**src/rtl/glitc_scaler_readout.sv**
```systemverilog
// Gate timer, update pulse and snapshot capture for the dual trigger scalers.
// Optional IRQ output enabled by GLITC_SCALER_READOUT_IRQ_EN.
module glitc_scaler_readout #(
  parameter int NPAIR         = 4,
  parameter int GATE_CYCLES   = 50000000,
  parameter int SETTLE_CYCLES = 16,
  parameter int CNT_W         = 32
) (
  input  logic                        clk_i,
  input  logic                        rst_n_i,
  output logic                        hsk_update_o,
  input  logic [24*NPAIR-1:0]         upper_scaler_i,
  input  logic [24*NPAIR-1:0]         lower_scaler_i,
  input  logic                        update_req_i,
  input  logic                        rd_i,
  input  logic [$clog2(2*NPAIR):0]    addr_i,
  output logic [31:0]                 data_o,
  output logic                        ack_o,
  output logic                        busy_o
`ifdef GLITC_SCALER_READOUT_IRQ_EN
  ,
  output logic                        irq_o,
  input  logic                        irq_mask_i
`endif
);

  localparam int NCH = 2 * NPAIR;
  localparam int CW  = $clog2(NCH);
  localparam int AW  = CW + 1;
  localparam int SW  = $clog2(SETTLE_CYCLES + 1);

  typedef enum logic [1:0] {
    S_IDLE,
    S_UPDATE,
    S_SETTLE,
    S_CAPTURE
  } state_t;

  state_t            state_q;
  logic [CNT_W-1:0]  cnt_q;
  logic [CNT_W-1:0]  cnt_d;
  logic [SW-1:0]     set_q;
  logic              pend_q;
  logic              upd_q;
  logic              busy_q;
  logic              tick;
  logic              gate;

  logic [23:0]       hold_q [NCH];
  logic [NCH-1:0]    sat_q;
  logic [NCH-1:0]    new_q;
  logic [31:0]       data_q;
  logic              ack_q;

  logic [CW-1:0]     ch;
  logic              in_rng;

  assign tick   = (cnt_q == CNT_W'(GATE_CYCLES - 1));
  assign gate   = tick | update_req_i;
  assign cnt_d  = gate ? '0 : cnt_q + CNT_W'(1);
  assign ch     = addr_i[CW-1:0];
  assign in_rng = (addr_i < AW'(NCH));

  // Free-running gate counter; a manual request restarts the gate.
  always_ff @(posedge clk_i) begin
    if (!rst_n_i) cnt_q <= '0;
    else          cnt_q <= cnt_d;
  end

  // Update/settle/capture sequencer with one-deep request merging.
  always_ff @(posedge clk_i) begin
    if (!rst_n_i) begin
      state_q <= S_IDLE;
      set_q   <= '0;
      pend_q  <= 1'b0;
      upd_q   <= 1'b0;
      busy_q  <= 1'b0;
    end else begin
      upd_q <= 1'b0;
      if (state_q != S_IDLE) pend_q <= pend_q | gate;
      unique case (state_q)
        S_IDLE: begin
          if (gate || pend_q) begin
            state_q <= S_UPDATE;
            upd_q   <= 1'b1;
            busy_q  <= 1'b1;
            pend_q  <= 1'b0;
          end
        end
        S_UPDATE: begin
          state_q <= S_SETTLE;
          set_q   <= '0;
        end
        S_SETTLE: begin
          set_q <= set_q + SW'(1);
          if (set_q == SW'(SETTLE_CYCLES - 1)) state_q <= S_CAPTURE;
        end
        S_CAPTURE: begin
          state_q <= S_IDLE;
          busy_q  <= 1'b0;
        end
        default: state_q <= S_IDLE;
      endcase
    end
  end

  // Register reads, then snapshot capture (capture's new-flag set wins).
  always_ff @(posedge clk_i) begin
    if (!rst_n_i) begin
      for (int i = 0; i < NCH; i++) hold_q[i] <= '0;
      sat_q  <= '0;
      new_q  <= '0;
      data_q <= '0;
      ack_q  <= 1'b0;
    end else begin
      ack_q <= rd_i;
      if (rd_i) begin
        if (in_rng) begin
          data_q    <= {new_q[ch], sat_q[ch], 6'b0, hold_q[ch]};
          new_q[ch] <= 1'b0;
        end else begin
          data_q <= '0;
        end
      end
      if (state_q == S_CAPTURE) begin
        for (int k = 0; k < NPAIR; k++) begin
          hold_q[2*k]   <= upper_scaler_i[24*k +: 24];
          hold_q[2*k+1] <= lower_scaler_i[24*k +: 24];
          sat_q[2*k]    <= upper_scaler_i[24*k+23];
          sat_q[2*k+1]  <= lower_scaler_i[24*k+23];
          new_q[2*k]    <= 1'b1;
          new_q[2*k+1]  <= 1'b1;
        end
      end
    end
  end

  assign hsk_update_o = upd_q;
  assign busy_o       = busy_q;
  assign data_o       = data_q;
  assign ack_o        = ack_q;

`ifdef GLITC_SCALER_READOUT_IRQ_EN
  logic irq_q;

  // Interrupt pulse the cycle after capture, unless masked.
  always_ff @(posedge clk_i) begin
    if (!rst_n_i) irq_q <= 1'b0;
    else          irq_q <= (state_q == S_CAPTURE) && !irq_mask_i;
  end

  assign irq_o = irq_q;
`endif

endmodule
```
**config.mk**
```make
export PLATFORM = asap7
export DESIGN_NAME = glitc_scaler_readout
export DESIGN_NICKNAME = d
export VERILOG_FILES = /design/src/rtl/glitc_scaler_readout.sv
export SDC_FILE = /design/constraint.sdc
export NUM_CORES = 1
export LEC_CHECK = 0
export BUFFER_PORTS_ARGS = -buffer_cell BUFx2_ASAP7_75t_R
export CORE_AREA = 1 1 23.9 24.1
export CORNER = TC
export DETAILED_ROUTE_END_ITERATION = 8
export DIE_AREA = 0 0 24.9 25.1
export PLACE_DENSITY = 0.54
export SLEW_MARGIN = 40
export SYNTH_ARGS = -nofsm -noshare
export SYNTH_HDL_FRONTEND = slang
export SYNTH_SLANG_ARGS = --single-unit
```
**constraint.sdc**
```tcl
# times in ps, capacitances in fF
create_clock -name clk_i -period 830 [get_ports clk_i]
set_input_delay 124.5 -clock clk_i [delete_from_list [all_inputs] [get_ports clk_i]]
set_output_delay 124.5 -clock clk_i [all_outputs]
set_load 1 [all_outputs]
```
==> impl_metrics.ini, run 1 <==
[outcome]
outcome = complete, no violations

[route]
drtIter0Drc = 309
dr.pass1.iters = 4
drc = 0
wl_m3_um = 2200
num_vias = 12100
wl_per_cell_um = 3.01
top_layer_used = M5
wl_m4_um = 442
wirelength_um = 4780
antenna_left = 0
drt-m2-wl_um = 1940
viasPerCell = 7.65

[pwr]
vdd_drop_max_mv = 1.54
p_sw_w = 0.000178
intPower_w = 0.000610
leakage_nw = 179
switching_share_pct = 22.5
p_clk_share_pct = 39.9
powerDensity_nw_per_um2 = 4000
seqPwrFrac_pct = 52.8
pwr-share-comb_pct = 7.4

[yosys]
yosysTopAreaCell = DFFHQNx1
ys_ff_latch = 277
syn_area_um2 = 171
synthDistinctLibCells = 36
yosysSeqAreaShare_pct = 47.1
ys_warn_count = 1
syn_inst = 1233
synth_top_area_share_pct = 47.1
synth_area_leaders = DFFHQNx1 47%, AO22x1 15%, INVx1 6.5%
synth_area_per_cell_um2 = 0.139

[final_layout]
fillCellCount = 2459
nets = 1607
final_cell_mix = 277 x DFFHQNx1, 252 x INVx1, 231 x BUFx2
layout_commonest_cell = DFFHQNx1
multi_input_area_um2 = 72.1
seqCellArea_um2 = 80.8
antenna_cells = 0
area_growth_pct = 14.9
drive_gt1_share_pct = 34.9

[timing]
tns_ps = 0
worst_slew_pin_slew_ps = 182
slew_headroom_pct = 43.2
fmax_mhz = 2320
post-route-min-period_ps = 431
fin_ws_ps = 399
rsz0062_at_grt = no
setup_violations = 0
hold_violations = 0
slew_violations = 0
skew_ps = 8.92
period_share_pct = 51.9

[place]
hpwl_um = 3510
place.gp.congestion = 0.565
place_ws_ps = 320
portBuffers = 228

[critical_path]
slowest_delay_ps = 100
cp_max_fo = 25
startpoint_type = input pin
path_buf_inv = 4
arrival_ps = 496
required_ps = 895
critPathMostFrequentCell = BUFx6f
crit_family = buffers and inverters
path_class = input pin to register
crit_slowest_cell = INVx1
reg2reg_from = state_q[1]$_SDFFE_PN0P_
reg2reg_slack_ps = 483
cp_cell_sequence = BUFx2, INVx1, OR3x1, BUFx6f, BUFx6f, OA211x2, AO21x1, AOI21x1
ff2ff_path_depth = 5
cp-end-kind = register
rr_endpoint = hold_q[6][17]$_SDFFCE_PN0P_

[global_routing]
grt_max_degree = 78
grt-ovfl-total = 0
grt_pass1_wl_um = 6860
grt.total_usage_pct = 8.96
grt_pass1_vias = 11100

[hold_path]
hold_end = hold_q[0][17]$_SDFFCE_PN0P_
hold_class = input pin to register
worst_hold_path.num_cells = 2
hold_path_startpoint = upper_scaler_i[17]

[cts]
cts_buffer_depth = 3
insertion_delay_ps = 87
cts_resized = 0
cts.sinks = 277
cts.hold.buffers_added = 0
h-tree-depth = 1
clk_pin_slew_ps = 21
cts_tree = done
postCtsSetupRepairBufs = 0
cts_buffers = 17
cts_root_buf = BUFx8

[die]
start_util_pct = 32.7
fp.dieW_um = 24.9
io_pins = 235
core_area_um2 = 524
num_rows = 85
dieHeight_um = 25.1
die_area_um2 = 625

[flow_run]
cap_violations = 0
-- power groups by stage --
stage / clock network [W] / registers [W] / logic (W)
2_1_floorplan: 0 / 0.000428 / 0.0000341
3_3_place_gp: 0 / 0.000430 / 0.0000537
3_5_place_dp: 0 / 0.000430 / 0.0000577
4_1_cts: 0.000316 / 0.000417 / 0.0000579
5_1_grt: 0.000327 / 0.000416 / 0.0000608
6_report: 0.000314 / 0.000416 / 0.0000580
-- state kept, by name, summed over array words and instances (netlist names) --
register	flops
set_q	5
data_o	26
busy_o	1
sat_q	8
new_q	8
ack_o	1
state_q	2
hold_q	192
pend_q	1
cnt_q	32
hsk_update_o	1
-- metal layers --
layer | global-route usage [%] | vias up
M7 | 0 | -
M6 | 0 | 0
M5 | 2.66 | 0
M4 | 2.52 | 168
M3 | 17.3 | 698
M2 | 21.3 | 6669
M1 | - | 4604
-- synthesized netlist by cell type --
| cell type | instances |
|---|---|
| AND2x2 | 14 |
| AND3x1 | 25 |
| AND3x2 | 2 |
| AND4x1 | 9 |
| AND5x1 | 2 |
| AO21x1 | 13 |
| AO22x1 | 201 |
| AO31x2 | 16 |
| AO32x1 | 2 |
| AOI211x1 | 1 |
| AOI21x1 | 24 |
| BUFx2 | 97 |
| BUFx6f | 2 |
| DFFHQNx1 | 277 |
| INVx1 | 253 |
| NAND2x1 | 20 |
| NAND3x1 | 1 |
| NOR2x1 | 7 |
| NOR3x1 | 3 |
| OA211x2 | 39 |
| OA21x2 | 7 |
| OA222x2 | 4 |
| OA22x2 | 41 |
| OA31x2 | 2 |
| OA33x2 | 20 |
| OAI21x1 | 11 |
| OAI22x1 | 4 |
| OR2x2 | 59 |
| OR3x1 | 52 |
| OR4x1 | 10 |
| OR4x2 | 2 |
| OR5x1 | 3 |
| OR5x2 | 1 |
| TIELOx1 | 1 |
| XNOR2x2 | 2 |
| XOR2x2 | 6 |
-- area by class of cell --
| class | instances | area share [%] |
|---|---|---|
| tie cells | 6 | 0.133 |
| flip-flops and latches | 277 | 41.0 |
| repair buffers | 249 | 10.5 |
| well taps | 170 | 2.52 |
| clock buffers | 28 | 3.52 |
| multi-input cells | 603 | 36.6 |
| inverters | 253 | 5.63 |
| clock inverters | 1 | 0.0370 |
-- metrics by stage --
| stage | util [%] | instance area, µm² | hold WS, ps | total power (W) | std cells |
|---|---|---|---|---|---|
| after detailed placement | 36.2 | 190 | 65.3 | 0.000487 | 1556 |
| after global routing | 37.6 | 197 | 52.0 | 0.000804 | 1587 |
| after floorplan | - | 172 | 62.6 | 0.000462 | 1238 |
| after CTS | 37.5 | 197 | 51.7 | 0.000791 | 1585 |
| final | 37.6 | 197 | 54.0 | 0.000788 | 1587 |
| after global placement | 35.5 | 186 | 64.7 | 0.000483 | 1540 |
-- cell families after synthesis --
logic type | after synthesis | synth area share, %
xor+xnor | 8 | 0.749
compound gates | 385 | 30.1
other cells | 1 | 0.0255
buf+inv | 352 | 10.8
simple gates | 210 | 11.2
flops | 277 | 47.1
-- worst max-delay path by stage --
stage                         start                       to  slack [ps]  cells past startpoint
after floorplan           addr_i[1]  data_o[16]$_SDFFE_PN0P_         461                      8
after global placement    addr_i[2]   data_o[8]$_SDFFE_PN0P_         326                      6
after detailed placement  addr_i[2]   data_o[8]$_SDFFE_PN0P_         320                      6
after CTS                 addr_i[2]   data_o[8]$_SDFFE_PN0P_         402                      6
after global routing      addr_i[2]   data_o[8]$_SDFFE_PN0P_         396                      8
final                     addr_i[2]   data_o[8]$_SDFFE_PN0P_         399                      8
Power figures use the tool's default switching activity.
==> run 2, diff against run 1 <==
--- a/config.mk
+++ b/config.mk
@@ -10,7 +10,7 @@
 export CORNER = TC
 export DETAILED_ROUTE_END_ITERATION = 8
 export DIE_AREA = 0 0 24.9 25.1
-export PLACE_DENSITY = 0.54
+export PLACE_DENSITY = 0.56
 export SLEW_MARGIN = 40
 export SYNTH_ARGS = -nofsm -noshare
 export SYNTH_HDL_FRONTEND = slang
==> constraint.sdc (replaced) <==
# times in ps, capacitances in fF
create_clock -name clk_i -period 374 [get_ports clk_i]
set_input_delay 56.1 -clock clk_i [delete_from_list [all_inputs] [get_ports clk_i]]
set_output_delay 56.1 -clock clk_i [all_outputs]
set_load 1 [all_outputs]
==> run 2 against run 1 <==
Critical path depth fell by 3. Flip-flop and latch count did not move. Largest power group unchanged. Via count increased by 8.0%. Non-clock buffer count increased by 238. Cell area grew 8.0%. Die area stayed put. Utilization rose by 3.0 points. Final cell count is 15% higher. Clock power up 120%. Hold slack lost 51 ps. Critical endpoint is now cnt_q[30]$_SDFF_PP0_.
==> impl_metrics.ini, run 2 (synthesis results as in run 1) <==
[outcome]
outcome = complete, no violations

[timing]
worst_slew_pin_slew_ps = 181
slew_headroom_pct = 43.5
skew_ps = 7.71
period_share_pct = 91.9
rsz0062_at_grt = no
setup_violations = 0
hold_violations = 0
tns_ps = 0
post-route-min-period_ps = 344
slew_violations = 0
fmax_mhz = 2910

[final_layout]
final_cell_mix = 462 x BUFx2, 277 x DFFHQNx1, 252 x INVx1
utilization_pct = 40.6
layout_commonest_cell = BUFx2
nets = 1845
antenna_cells = 0
stdcell_count = 1824
area_growth_pct = 24.1
drive_gt1_share_pct = 44.2
largest_reg_flops = 192
regMostFlops = hold_q

[cts]
h-tree-depth = 1
cts_tree = done
cts_buffers = 17
clk_pin_slew_ps = 18
cts.sinks = 277
cts_resized = 0
cts_root_buf = BUFx8
insertion_delay_ps = 89
cts_buffer_depth = 3

[route]
viasPerCell = 7.19
wl_per_cell_um = 2.70
wirelength_um = 4930
antenna_left = 0
dr.pass1.iters = 4
num_vias = 13100
drc = 0
drtIter0Drc = 354

[pwr]
leakage_nw = 191
intPower_w = 0.00136
switching_share_pct = 23.2
seqPwrFrac_pct = 52.2
p_sw_w = 0.000411
pwr-share-comb_pct = 9.6
vdd_drop_max_mv = 3.63
p_clk_share_pct = 38.2
powerDensity_nw_per_um2 = 8320

[hold_path]
hold_end = hold_q[0][7]$_SDFFCE_PN0P_
hold_path_startpoint = upper_scaler_i[7]
worst_hold_path.num_cells = 3
hold_class = input pin to register

[global_routing]
grt_pass1_vias = 12300
grt.total_usage_pct = 9.14
grt-ovfl-total = 0
grt_max_degree = 146
grt_pass1_wl_um = 7100

[critical_path]
reg2reg_slack_ps = 30
ff2ff_path_depth = 5
required_ps = 447
arrival_ps = 417
crit_slowest_cell = OR5x1
cp_max_fo = 8
cp_cell_sequence = OR5x1, OR4x2, OR4x1, OAI21x1, AND3x2
crit_family = simple AND/OR/NAND/NOR gates
rr_endpoint = cnt_q[30]$_SDFF_PP0_
startpoint_type = register
path_buf_inv = 0
slowest_delay_ps = 78
cp-end-kind = register
path_class = register to register
reg2reg_from = cnt_q[0]$_SDFF_PP0_

[die]
fp.dieW_um = 24.9
die_area_um2 = 625
num_rows = 85
dieHeight_um = 25.1
start_util_pct = 32.7
core_area_um2 = 524
io_pins = 235

[place]
dp.cells = 1563
hpwl_um = 3440
portBuffers = 228
place.gp.congestion = 0.570

[flow_run]
cap_violations = 0
==> run 2: cell count changes in the layout (fill, tap and decap cells not counted), sizes merged <==
cell and delta:
INV +2, BUF +235
==> run 2: worst max-delay path by stage <==
stage | start | endpoint | cells after the start
after floorplan | cnt_q[0]$_SDFF_PP0_ | cnt_q[31]$_SDFF_PP0_ | 7
after global placement | cnt_q[0]$_SDFF_PP0_ | cnt_q[31]$_SDFF_PP0_ | 5
after detailed placement | cnt_q[0]$_SDFF_PP0_ | cnt_q[31]$_SDFF_PP0_ | 5
after CTS | cnt_q[0]$_SDFF_PP0_ | cnt_q[14]$_SDFF_PP0_ | 5
after global routing | cnt_q[0]$_SDFF_PP0_ | cnt_q[14]$_SDFF_PP0_ | 5
final | cnt_q[0]$_SDFF_PP0_ | cnt_q[30]$_SDFF_PP0_ | 5
==> run 2: power by group through the flow <==
stage	sequential [W]	clock [W]	combinational, W
finish	0.000924	0.000677	0.000169
global placement	0.000954	0	0.000126
detailed placement	0.000954	0	0.000126
CTS	0.000925	0.000683	0.000164
floorplan	0.000949	0	0.0000755
global route	0.000922	0.000707	0.000178
==> run 2: layout make-up <==
type	instances	area, µm²
sequential	277	80.8
inverter	253	11.1
clock buffer	25	6.36
tie	6	0.262
fill	2468	312
multi-input combinational	603	72.1
tap	170	4.96
timing repair buffer	487	36.8
clock inverter	3	0.321
==> run 2: repair_timing <==
item,in CTS,in global routing
hold endpoints to repair,200,21
setup buffers,0,0
hold buffers,211,21
==> run 2: metal layers <==
layer	share of wire [%]	vias to the layer above	wire length, µm	GRT usage, %
M7	0	-	0	0
M6	0	0	0	0
M5	3.9	2	191	2.19
M4	8.3	167	410	2.42
M3	47	743	2340	18.1
M2	40	7120	1990	21.8
M1	-	5079	-	-
==> run 2: worst reg2reg max path: cells and delay by family, from the launching register on <==
kind,cells,stage delay (ps)
DFF,1,67
and+or+nand+nor,4,241
AOI/OAI and AO/OA,1,23
==> run 2: metrics by stage <==
| step | area (µm²) | worst slack, ps | hold WS (ps) | total power, W |
|---|---|---|---|---|
| 2_1_floorplan | 172 | 56.8 | 62.6 | 0.00102 |
| 3_3_place_gp | 189 | 33.2 | 64.9 | 0.00108 |
| 3_5_place_dp | 189 | 32.0 | 65.4 | 0.00108 |
| 4_1_cts | 211 | 34.4 | 0.00547 | 0.00177 |
| 5_1_grt | 213 | 24.8 | 0.0923 | 0.00181 |
| 6_report | 213 | 30.4 | 2.81 | 0.00177 |
==> run 3, diff against run 2 <==
--- a/config.mk
+++ b/config.mk
@@ -6,11 +6,12 @@
 export NUM_CORES = 1
 export LEC_CHECK = 0
 export BUFFER_PORTS_ARGS = -buffer_cell BUFx2_ASAP7_75t_R
-export CORE_AREA = 1 1 23.9 24.1
+export CORE_AREA = 1 1 20.4 28.3
 export CORNER = TC
+export CTS_CLUSTER_DIAMETER = 20
 export DETAILED_ROUTE_END_ITERATION = 8
-export DIE_AREA = 0 0 24.9 25.1
-export PLACE_DENSITY = 0.56
+export DIE_AREA = 0 0 21.4 29.3
+export PLACE_DENSITY_LB_ADDON = 0.3
 export SLEW_MARGIN = 40
 export SYNTH_ARGS = -nofsm -noshare
 export SYNTH_HDL_FRONTEND = slang
==> run 3 against run 2 <==
Clock skew grew 0.50 ps. Via count shrank 0.85%. Clock power shrank 6.2%. Critical path depth is the same. Combinational power shrank 3%. Largest cell class unchanged.
==> impl_metrics.ini, run 3 (synthesis results as in run 1) <==
[route]
viasPerCell = 7.13
dr.pass1.iters = 4
wl_per_cell_um = 2.66
num_vias = 13000
wirelength_um = 4840
antenna_left = 0
drtIter0Drc = 258
drc = 0

[timing]
slew_headroom_pct = 56.8
hold_violations = 0
tns_ps = 0
fin_ws_ps = 11.4
slew_violations = 0
setup_violations = 0
worst_slew_pin_slew_ps = 138
period_share_pct = 97.0
fmax_mhz = 2760
post-route-min-period_ps = 363
rsz0062_at_grt = no
skew_ps = 8.21

[place]
dpl_cell_area_um2 = 190
dp.cells = 1595
place_ws_ps = 29.2
portBuffers = 228
hpwl_um = 3420
place.gp.congestion = 0.555

[critical_path]
reg2reg_from = state_q[1]$_SDFFE_PN0P_
cp_max_fo = 111
slowest_delay_ps = 82
crit_end = hold_q[5][6]$_SDFFCE_PN0P_
cp_cell_sequence = INVx1, AND3x1, BUFx10, BUFx24, AO22x1
required_ps = 442
ff2ff_path_depth = 5
arrival_ps = 431
startpoint_type = register
rr_endpoint = hold_q[5][6]$_SDFFCE_PN0P_
crit_slowest_cell = DFFHQNx1
path_class = register to register
cp-end-kind = register
reg2reg_slack_ps = 11
worstSetupStartpoint = state_q[1]$_SDFFE_PN0P_

[final_layout]
largest_reg_flops = 192
drive_gt1_share_pct = 43.2
nets = 1815
seqCellArea_um2 = 80.8
multi_input_area_um2 = 72.1
layout_commonest_cell = BUFx2
final_cell_mix = 432 x BUFx2, 277 x DFFHQNx1, 252 x INVx1
fin_area_um2 = 211
fillCellCount = 2451
area_growth_pct = 23.3
stdcell_count = 1824
antenna_cells = 0
regMostFlops = hold_q

[die]
num_rows = 100
dieHeight_um = 29.3
fp.dieW_um = 21.4
start_util_pct = 32.8
die_area_um2 = 627
io_pins = 235
core_area_um2 = 522

[cts]
cts.sinks = 277
cts_buffers = 16
insertion_delay_ps = 86
cts_buffer_depth = 3
cts_resized = 0
clk_pin_slew_ps = 19
cts_root_buf = BUFx8
cts_tree = done
h-tree-depth = 1

[global_routing]
grt_pass1_wl_um = 7120
grt.total_usage_pct = 9.08
grt_max_degree = 153
grt-ovfl-total = 0
grt_pass1_vias = 12100

[flow_run]
cap_violations = 0

[pwr]
powerDensity_nw_per_um2 = 8140
leakage_nw = 189
vdd_drop_max_mv = 3.02

[hold_path]
hold_class = input pin to register

[outcome]
outcome = complete, no violations
==> run 3: cell count changes in the layout (fill, tap and decap cells not counted), sizes merged <==
cell,before,now
BUF,512,480
CKINVDC,0,1
INV,256,257
==> run 3: worst max-delay path, delay by kind of cell (launching register included) <==
family	cells	cell delay, ps
AOI/OAI and AO/OA	1	40
DFF	1	82
and+or+nand+nor	1	44
buffers and inverters	3	126
==> run 3: where the power goes <==
part	switching, W	total (W)	internal, W
logic	0.0000784	0.000164	0.0000854
clock network	0.000313	0.000635	0.000321
registers	0.0000133	0.000922	0.000908
==> run 3: worst min-delay path by stage <==
stage / cells past startpoint / endpoint / from / slack, ps
finish: 3 / hold_q[7][12]$_SDFFCE_PN0P_ / lower_scaler_i[84] / 4
global route: 3 / hold_q[5][21]$_SDFFCE_PN0P_ / lower_scaler_i[69] / 0.3
CTS: 3 / hold_q[1][18]$_SDFFCE_PN0P_ / lower_scaler_i[18] / 1
detailed placement: 2 / cnt_q[4]$_SDFF_PP0_ / cnt_q[4]$_SDFF_PP0_ / 66
global placement: 2 / cnt_q[6]$_SDFF_PP0_ / cnt_q[6]$_SDFF_PP0_ / 64
floorplan: 2 / cnt_q[6]$_SDFF_PP0_ / cnt_q[6]$_SDFF_PP0_ / 63
==> run 3: what timing repair did <==
action / in CTS / in global routing
setup buffers: 0 / 0
setup endpoints to repair: 0 / 0
hold buffers: 193 / 8
hold endpoints to repair: 202 / 8
==> run 3: layer usage <==
| metal | global-route usage (%) | wire, µm | vias to the layer above |
|---|---|---|---|
| M7 | 0 | 0 | - |
| M6 | 0 | 0 | 0 |
| M5 | 2.12 | 163 | 2 |
| M4 | 1.92 | 363 | 139 |
| M3 | 19.8 | 2460 | 734 |
| M2 | 20.0 | 1860 | 7105 |
| M1 | - | - | 5019 |
==> run 3: final cells by class <==
class | instances | area share [%]
Sequential cell | 277 | 38.2
Multi-Input combinational cell | 603 | 34.1
Timing Repair Buffer | 458 | 16.5
Inverter | 253 | 5.25
Tap cell | 200 | 2.76
Clock buffer | 22 | 2.67
Clock inverter | 5 | 0.304
Tie cell | 6 | 0.124
==> run 3: per-stage QoR <==
step	hold WS, ps	util, %	power (W)
after global placement	64.4	36.4	0.00108
after floorplan	62.6	-	0.00102
after CTS	0.980	40.3	0.00173
final	4.29	40.5	0.00172
after global routing	0.298	40.5	0.00176
after detailed placement	66.0	36.4	0.00108
